$ cat config.mk
export PLATFORM = asap7
export DESIGN_NAME = change_dispenser
export DESIGN_NICKNAME = d
export VERILOG_FILES = /design/src/rtl/vend_pkg.sv /design/src/rtl/coin_selector.sv /design/src/rtl/change_dispenser.sv
export SDC_FILE = /design/constraint.sdc
export NUM_CORES = 1
export LEC_CHECK = 0
export ABC_AREA = 1
export BUFFER_PORTS_ARGS = -buffer_cell BUFx2_ASAP7_75t_R
export CAP_MARGIN = 10
export CORE_MARGIN = 1
export CORE_UTILIZATION = 58
export CORNER = WC
export DETAILED_ROUTE_END_ITERATION = 10
export PLACE_DENSITY_LB_ADDON = 0.05
export SLEW_MARGIN = 15
export SYNTH_ARGS = -nofsm -noshare
export SYNTH_HDL_FRONTEND = slang
export SYNTH_SLANG_ARGS = --single-unit
export TNS_END_PERCENT = 20
$ cat constraint.sdc
# times in ps, capacitances in fF
create_clock -name clk -period 580 [get_ports clk]
set_input_delay 58 -clock clk [delete_from_list [all_inputs] [get_ports clk]]
set_output_delay 58 -clock clk [all_outputs]
set_load 10 [all_outputs]
$ cat src/rtl/vend_pkg.sv
// Shared vending definitions: coin values, payout FSM states, coin-select codes.
package vend_pkg;

  // Coin values expressed in nickel units (1 unit = 5 cents).
  localparam int unsigned Q_VAL = 5;
  localparam int unsigned D_VAL = 2;
  localparam int unsigned N_VAL = 1;

  typedef enum logic [2:0] {
    ST_IDLE   = 3'd0,
    ST_SELECT = 3'd1,
    ST_EJECT  = 3'd2,
    ST_WAIT   = 3'd3,
    ST_FIN    = 3'd4
  } state_e;

  typedef enum logic [1:0] {
    SEL_NONE = 2'd0,
    SEL_Q    = 2'd1,
    SEL_D    = 2'd2,
    SEL_N    = 2'd3
  } coin_sel_e;

endpackage

$ cat src/rtl/coin_selector.sv
// Greedy coin pick: largest coin that fits the remaining amount and is in stock.
module coin_selector
  import vend_pkg::*;
#(
  parameter int AMT_W = 6,
  parameter int INV_W = 6
) (
  input  logic [AMT_W-1:0] rem_i,
  input  logic [INV_W-1:0] inv_q_i,
  input  logic [INV_W-1:0] inv_d_i,
  input  logic [INV_W-1:0] inv_n_i,
  output coin_sel_e        sel_o
);

  localparam logic [AMT_W-1:0] Q_AMT = AMT_W'(Q_VAL);
  localparam logic [AMT_W-1:0] D_AMT = AMT_W'(D_VAL);
  localparam logic [AMT_W-1:0] N_AMT = AMT_W'(N_VAL);

  // Priority pick; SEL_NONE means nothing more can be paid.
  always_comb begin
    sel_o = SEL_NONE;
    if (rem_i >= Q_AMT && inv_q_i != '0) begin
      sel_o = SEL_Q;
    end else if (rem_i >= D_AMT && inv_d_i != '0) begin
      sel_o = SEL_D;
    end else if (rem_i >= N_AMT && inv_n_i != '0) begin
      sel_o = SEL_N;
    end
  end

endmodule

$ cat src/rtl/change_dispenser.sv
// Change payout engine: pays a refund greedily through a handshaked coin hopper,
// tracks per-coin inventory and reports full, short or jammed payouts.
module change_dispenser
  import vend_pkg::*;
#(
  parameter int AMT_W   = 6,
  parameter int INV_W   = 6,
  parameter int Q_INIT  = 20,
  parameter int D_INIT  = 20,
  parameter int N_INIT  = 20,
  parameter int TIMEOUT = 15
) (
  input  logic             clk,
  input  logic             rst,
  input  logic             req,
  input  logic [AMT_W-1:0] amount,
  input  logic             refill,
  input  logic             hop_done,
  output logic             ready,
  output logic             eject_q,
  output logic             eject_d,
  output logic             eject_n,
  output logic             done,
  output logic             short,
  output logic             jam,
  output logic [AMT_W-1:0] remainder,
  output logic [INV_W-1:0] inv_q,
  output logic [INV_W-1:0] inv_d,
  output logic [INV_W-1:0] inv_n
);

  localparam int TMO_W = $clog2(TIMEOUT + 1);
  localparam logic [TMO_W-1:0] TMO_LAST = TMO_W'(TIMEOUT - 1);

  state_e           state_q, state_d;
  coin_sel_e        sel_q, sel_d, pick;
  logic [AMT_W-1:0] rem_q, rem_d, remainder_q, remainder_d, coin_val;
  logic [TMO_W-1:0] tmo_q, tmo_d;
  logic [INV_W-1:0] qcnt_q, qcnt_d, dcnt_q, dcnt_d, ncnt_q, ncnt_d;
  logic             ready_q, ready_d, ejq_q, ejq_d, ejd_q, ejd_d, ejn_q, ejn_d;
  logic             done_q, done_d, short_q, short_d, jam_q, jam_d;

  coin_selector #(.AMT_W(AMT_W), .INV_W(INV_W)) u_sel (
    .rem_i   (rem_q),
    .inv_q_i (qcnt_q),
    .inv_d_i (dcnt_q),
    .inv_n_i (ncnt_q),
    .sel_o   (pick)
  );

  // Value of the coin currently in flight, used when the hopper confirms the drop.
  always_comb begin
    case (sel_q)
      SEL_Q:   coin_val = AMT_W'(Q_VAL);
      SEL_D:   coin_val = AMT_W'(D_VAL);
      SEL_N:   coin_val = AMT_W'(N_VAL);
      default: coin_val = '0;
    endcase
  end

  // Next-state logic; registered outputs are derived from the next state so they
  // line up with the state they describe.
  always_comb begin
    state_d     = state_q;
    rem_d       = rem_q;
    sel_d       = sel_q;
    tmo_d       = tmo_q;
    qcnt_d      = qcnt_q;
    dcnt_d      = dcnt_q;
    ncnt_d      = ncnt_q;
    jam_d       = jam_q;
    remainder_d = remainder_q;
    case (state_q)
      ST_IDLE: begin
        if (req) begin
          rem_d       = amount;
          remainder_d = '0;
          state_d     = ST_SELECT;
        end else if (refill) begin
          qcnt_d = INV_W'(Q_INIT);
          dcnt_d = INV_W'(D_INIT);
          ncnt_d = INV_W'(N_INIT);
        end
      end
      ST_SELECT: begin
        sel_d   = pick;
        state_d = (pick == SEL_NONE) ? ST_FIN : ST_EJECT;
      end
      ST_EJECT: begin
        tmo_d   = '0;
        state_d = ST_WAIT;
      end
      ST_WAIT: begin
        if (hop_done) begin
          case (sel_q)
            SEL_Q:   qcnt_d = qcnt_q - INV_W'(1);
            SEL_D:   dcnt_d = dcnt_q - INV_W'(1);
            SEL_N:   ncnt_d = ncnt_q - INV_W'(1);
            default: ;
          endcase
          rem_d   = rem_q - coin_val;
          state_d = ST_SELECT;
        end else if (tmo_q == TMO_LAST) begin
          // Coin never confirmed: leave rem and inventory as they were.
          jam_d   = 1'b1;
          state_d = ST_FIN;
        end else begin
          tmo_d = tmo_q + TMO_W'(1);
        end
      end
      ST_FIN: begin
        state_d = ST_IDLE;
      end
      default: begin
        state_d = ST_IDLE;
      end
    endcase
    if (state_d == ST_FIN) begin
      remainder_d = rem_d;
    end
    ready_d = (state_d == ST_IDLE);
    ejq_d   = (state_d == ST_EJECT) && (sel_d == SEL_Q);
    ejd_d   = (state_d == ST_EJECT) && (sel_d == SEL_D);
    ejn_d   = (state_d == ST_EJECT) && (sel_d == SEL_N);
    done_d  = (state_d == ST_FIN);
    short_d = (state_d == ST_FIN) && (rem_d != '0);
  end

  // State, datapath and output registers; reset aborts any payout in progress.
  always_ff @(posedge clk) begin
    if (rst) begin
      state_q     <= ST_IDLE;
      rem_q       <= '0;
      sel_q       <= SEL_NONE;
      tmo_q       <= '0;
      qcnt_q      <= INV_W'(Q_INIT);
      dcnt_q      <= INV_W'(D_INIT);
      ncnt_q      <= INV_W'(N_INIT);
      ready_q     <= 1'b1;
      ejq_q       <= 1'b0;
      ejd_q       <= 1'b0;
      ejn_q       <= 1'b0;
      done_q      <= 1'b0;
      short_q     <= 1'b0;
      jam_q       <= 1'b0;
      remainder_q <= '0;
    end else begin
      state_q     <= state_d;
      rem_q       <= rem_d;
      sel_q       <= sel_d;
      tmo_q       <= tmo_d;
      qcnt_q      <= qcnt_d;
      dcnt_q      <= dcnt_d;
      ncnt_q      <= ncnt_d;
      ready_q     <= ready_d;
      ejq_q       <= ejq_d;
      ejd_q       <= ejd_d;
      ejn_q       <= ejn_d;
      done_q      <= done_d;
      short_q     <= short_d;
      jam_q       <= jam_d;
      remainder_q <= remainder_d;
    end
  end

  assign ready     = ready_q;
  assign eject_q   = ejq_q;
  assign eject_d   = ejd_q;
  assign eject_n   = ejn_q;
  assign done      = done_q;
  assign short     = short_q;
  assign jam       = jam_q;
  assign remainder = remainder_q;
  assign inv_q     = qcnt_q;
  assign inv_d     = dcnt_q;
  assign inv_n     = ncnt_q;

endmodule

==> Word-level counts from Yosys, hierarchy flattened <==
Index checks and enable logic that the tools add are counted.
{ "totals": {"latch_bits": 0, "mem_bits_ro": 0, "memories": 0, "mem_bits_rw": 0, "output_inout_bits": 31, "in_bits": 11, "register_bits": 46, "word_cells": 98} }
{ "op_classes": {"shifts": 0, "mux": 30, "multipliers": 0, "n_reduce_logical": 24, "n_addsub": 5, "n_eq_ne": 20, "n_bitwise": 1, "magnitude_cmp": 3, "div_mod_pow": 0} }
{ "op_table": {"columns": ["cell", "count"], "rows": [
  ["$mux 6", 13],
  ["$pmux 6 s2", 4],
  ["$reduce_bool 6->1", 4],
  ["$sub 6x1->6 const B", 3],
  ["$reduce_and 5->1", 3],
  ["$mux 3", 4],
  ["$pmux 3 s4", 1],
  ["$ne 2x2->1 const B", 5],
  ["$eq 3x2->1 const B", 3],
  ["$pmux 3 s3", 1],
  ["$eq 2x2->1 const B", 4],
  ["$mux 2", 4],
  ["$mux 4", 2],
  ["$pmux 4 s2", 1],
  ["$reduce_bool 2->1", 4],
  ["$logic_and 1x1->1", 7],
  ["$ge 6x1->1 const B", 1],
  ["$ge 6x2->1 const B", 1],
  ["$ge 6x3->1 const B", 1],
  ["$logic_not 3->1", 2],
  ["$ne 2x1->1 const B", 3],
  ["$reduce_and 3->1", 2],
  ["$sub 6x6->6", 1],
  ["$add 4x1->4 const B", 1],
  ["other kinds (7)", 8]
]} }

==> Longest topological paths before layout <==
{ "logic_depth": {"depth_word": 11, "ltp_mapped": 12, "mapped_depth_nobuf": 12} }

==> By module <==
Synthesis repeated with hierarchy kept, for this count alone.
{ "hier_totals": {"hier_cells": 359, "hier_area_um2": 43.784} }
{ "by_module_without_submodules": {"columns": ["mod", "area_per_inst_um2", "cells_per_inst", "seq_area_each_um2", "instances"], "rows": [
  ["change_dispenser", 40.503, 325, 13.122, 1],
  ["coin_selector", 3.280, 34, 0.000, 1]
]} }

==> Worst setup path before layout <==
OpenSTA, ideal clock, no wires.
{ "synth_timing": {"path_type": "register -> register", "from": "register state_q[2]", "to": "register short_q (netlist: short)", "setup_time_ps": 30.0, "arrival_time_ps": 418.6, "period_less_slack_ps": 448.6, "path_slack_ps": 131.4, "path_buffers": 1, "t_required_ps": 550.0, "path_stages_with_launch": 13, "path_cell_list": "DFFHQNx1 > INVx4 > NOR2x2 > NAND2x2 > BUFx12f > NAND2x1 > AOI21x1 > NOR2x1 > NAND2x1 > NOR2x1 > NAND2x1 > OAI21x1 > NAND2x2"} }
{ "synth_via": {"elab_chain_len": 5, "word_cells_on_any_way": 12, "classes_between": "4 x eq/ne; 5 x mux; 3 x reduce/logical"} }
{ "synth_rtl": {"columns": ["item", "line_no", "text"], "rows": [
  ["start: declaration", "change_dispenser.sv:35", "state_e state_q, state_d;"],
  ["start signal: assignment", "change_dispenser.sv:148", "state_q <= state_d;"],
  ["$mux 3", "change_dispenser.sv:103", "end else if (tmo_q == TMO_LAST) begin"],
  ["$mux 3", "change_dispenser.sv:94", "if (hop_done) begin"],
  ["$pmux 3 s4", "change_dispenser.sv:73", "case (state_q)"],
  ["$eq 3x3->1", "change_dispenser.sv:126", "short_d = (state_d == ST_FIN) && (rem_d != '0);"],
  ["$logic_and 1x1->1 (*)", "change_dispenser.sv:126", null],
  ["end signal: assignment", "change_dispenser.sv:160", "short_q <= short_d;"],
  ["end: declaration", "change_dispenser.sv:41", "logic done_q, done_d, short_q, short_d, jam_q, jam_d;"]
]} }
Mark *: on every way between the ends. The rest lies on a longest branch, timed or not.
A chain may end at the register's enable or synchronous reset.

==> Worst setup path after layout <==
{ "layout_timing": {"from": "register state_q[0]", "to": "register dcnt_q[5] (netlist: inv_d[5])"} }
{ "layout_via": {"elab_chain_len": 3, "word_cells_on_any_way": 9, "classes_between": "5 x eq/ne; 1 x mux; 3 x reduce/logical"} }
{ "layout_rtl": {"columns": ["item", "line_no", "text"], "rows": [
  ["$eq 3x2->1 or $logic_not 3->1 (tied branches)", "change_dispenser.sv:73", null],
  ["$ne 2x1->1 (no line), or another cell as far along", null, null],
  ["$reduce_and 5->1 (no line)", null, null],
  ["end signal: assignment", "change_dispenser.sv:137", "dcnt_q <= INV_W'(D_INIT);"],
  ["end signal: assignment", "change_dispenser.sv:153", "dcnt_q <= dcnt_d;"],
  ["end: declaration", "change_dispenser.sv:39", "logic [INV_W-1:0] qcnt_q, qcnt_d, dcnt_q, dcnt_d, ncnt_q, ncnt_d;"]
]} }
Parallel ways exist; a longest one is shown, timed or not.

==> metrics.txt <==
number of global-route vias before repair 2579; largest net degree at the start of global routing 14; mean post-synth cell area 0.120 um^2; post-CTS sizing 0; xor/xnor share of the synthesized area 0.0120; CTS tree built; CP required approximately 640 ps; Power, Total around 0.33 mW; VDD IR max 0.00172 V; Top FF cell, synth DFFHQNx1; Synth Warn # 1; # DRC 0; first-pass GRT wire length 1140 um; Max-cap violations 0; P&R area growth vs syn 8.68%; setup violators final 0; Pwr Density 7510 nW/um^2; Fin Setup TNS 0 ps; design area 43.6 um^2; post-synthesis simple-gate area fraction 0.270; GRT Residual Overflow 0; filler cell count between 400 and 500; Startpoint Class flop; CTS sink cnt 45; worst-margin pin slew 153 ps; unrepaired setup endpoints after global routing no; input/output buffers 41; Fin. Hold Viols 0; synthesized area ~40 um^2; Final period util 0.860; Total Wirelength 675 um; H-tree levels 2; register bit count reported by yosys 45; vias around 2700; Root Driver BUFx2; Cell variety after synth 36; CP endpoint kind flop; drt wl/cell 1.57 um; Seq. cell area 13.1 um^2; Slew Limit Fails 0; Arrival @ worst endpoint between 500 and 600 ps; Synthesized Nets 346; hold crit path type primary input to flop; sequential area share after synthesis 0.327; die area 106 um^2; CORE AREA 66.9 um^2; Die H a little over 10 um; I/O pin count 42; Area after DPL 43.1 um^2; area of the multi-input gates roughly 22 um^2; Diodes inserted 0; Adder-Cell Fraction of Synth Area 0.00327; Max Fclk 2.01 GHz; DRT Pass-1 Iters 3; Row Count 30; later-pin clock latency in the skew report 82 ps; share of cells above drive strength 1 0.282; CTS clk-pin slew, worst paths 63 ps; clk buf depth 2; Async SR Flop Fraction 0; # hold bufs at CTS 0; setup bufs post-CTS 0; Rel. slew slack 0.520; Compound-Gate Fraction of Synth Area 0.252; gr usage total 0.0808; Worst Clk Skew 8.15 ps; post-route ant nets 0; Vias per Instance 6.25; Initial Utilization 0.600; final net count 380; leakage roughly 530 nW; Num CTS Buffers 5; dpl hpwl 549 um; Die Wd 10.3 um; worst-path maximum fanout 12; fin util 0.652; Routability Congestion 0.576; routed wl M3 about 310 um; Detail Route M4 WL 49 um; Crit Path Class flop to flop; WL M2 287 um; outcome finished, final reports clean; combinational family with the most area after synthesis simple AND/OR/NAND/NOR gates; post-synthesis cell count 335; final critical-path required period 499 ps; initial drt markers 24
-- layout by cell type, fill, tap and decap left out --
cell,netlist,routed
AND2x2,10,10
AND2x4,1,1
AND3x1,12,12
AND4x1,3,3
AO21x1,23,23
AO21x2,3,3
AO22x1,2,2
AO32x1,1,1
AOI211x1,2,2
AOI21x1,14,14
AOI22x1,5,5
BUFx2,7,49
DFFHQNx1,45,45
INVx1,66,66
INVx2,7,7
INVx4,1,1
INVx5,0,1
INVx8,1,1
MAJx2,1,1
NAND2x1,29,29
NAND2x2,8,8
NAND3x1,7,7
NAND3x2,1,1
NOR2x1,22,22
NOR2x2,4,4
NOR3x1,3,3
OA211x2,6,6
OA21x2,8,8
OAI21x1,26,26
OAI22x1,1,1
OR3x1,4,4
XOR2x2,3,3
-- state kept, by name, indices dropped and copies added (netlist names) --
name and cells:
eject_d 1, ready 1, inv_d 6, remainder 6, inv_q 6, short 1, state_q 3, jam 1
tmo_q 4, sel_q 2, rem_q 6, eject_n 1, eject_q 1, inv_n 6
-- worst paths after layout --
check                from      endpoint  slack [ps]  cells past startpoint
min reg2reg  remainder[4]  remainder[4]          76                      1
max reg2reg    state_q[0]      inv_d[5]          81                      9
max            state_q[0]      inv_d[5]          81                      9
min                   rst      inv_d[3]          29                      2
-- area by class of cell --
type / instances / area share
clock buffers: 6 / 0.0100
inverters: 75 / 0.0809
flip-flops and latches: 45 / 0.301
multi-input cells: 199 / 0.494
well taps: 60 / 0.0401
repair buffers: 43 / 0.0719
clock inverters: 1 / 0.00234
-- per-stage QoR --
| step | setup WS [ps] | std cells | hold slack [ps] |
|---|---|---|---|
| global route | 60.3 | 429 | 24.7 |
| detailed placement | 92.1 | 422 | 77.1 |
| CTS | 82.7 | 429 | 26.4 |
| global placement | 99.3 | 422 | 76.1 |
| finish | 81.5 | 429 | 28.6 |
| floorplan | 131 | 335 | 74.1 |
-- Yosys cell counts, types with 7 or more instances --
cell type | n | area share
INVx1 | 66 | 0.072
DFFHQNx1 | 45 | 0.33
NAND2x1 | 29 | 0.063
OAI21x1 | 26 | 0.076
AO21x1 | 23 | 0.050
NOR2x1 | 22 | 0.048
AOI21x1 | 14 | 0.041
AND3x1 | 12 | 0.026
AND2x2 | 10 | 0.022
NAND2x2 | 8 | 0.029
OA21x2 | 8 | 0.020
BUFx2 | 7 | 0.013
INVx2 | 7 | 0.010
NAND3x1 | 7 | 0.028
-- layer usage --
| metal | vias to the layer above | GRT usage | part of all wire |
|---|---|---|---|
| M1 | 1122 | - | - |
| M2 | 1403 | 0.192 | 0.43 |
| M4 | 36 | 0.0228 | 0.073 |
| M3 | 122 | 0.150 | 0.46 |
| M6 | 0 | 0 | 0 |
| M7 | - | 0 | 0 |
| M5 | 0 | 0.0284 | 0.043 |
-- report_power, final --
| part | internal [mW] | total (mW) | switching, mW | leakage, nW |
|---|---|---|---|---|
| logic | 0.0619 | 0.184 | 0.122 | 399 |
| registers | 0.0965 | 0.111 | 0.0147 | 122 |
| clock network | 0.00924 | 0.0320 | 0.0228 | 7.43 |
-- kinds of logic after synthesis --
group                      after synthesis
AOI/OAI and AO/OA                       91
xor gates and xnor gates                 3
adders and majority gates                1
buffers and inverters                   91
DFF                                     45
and+or+nand+nor                        104
-- critical path, cell delays in order, from the launching register on --
cell and delay [ps]:
DFFHQNx1 116, INVx1 40, NAND2x2 68, NOR2x2 54
OAI21x1 34, AO21x1 48, INVx2 33, AO21x1 42
INVx1 15, AO21x2 29
No activity file was read; power rests on OpenSTA's default activity.
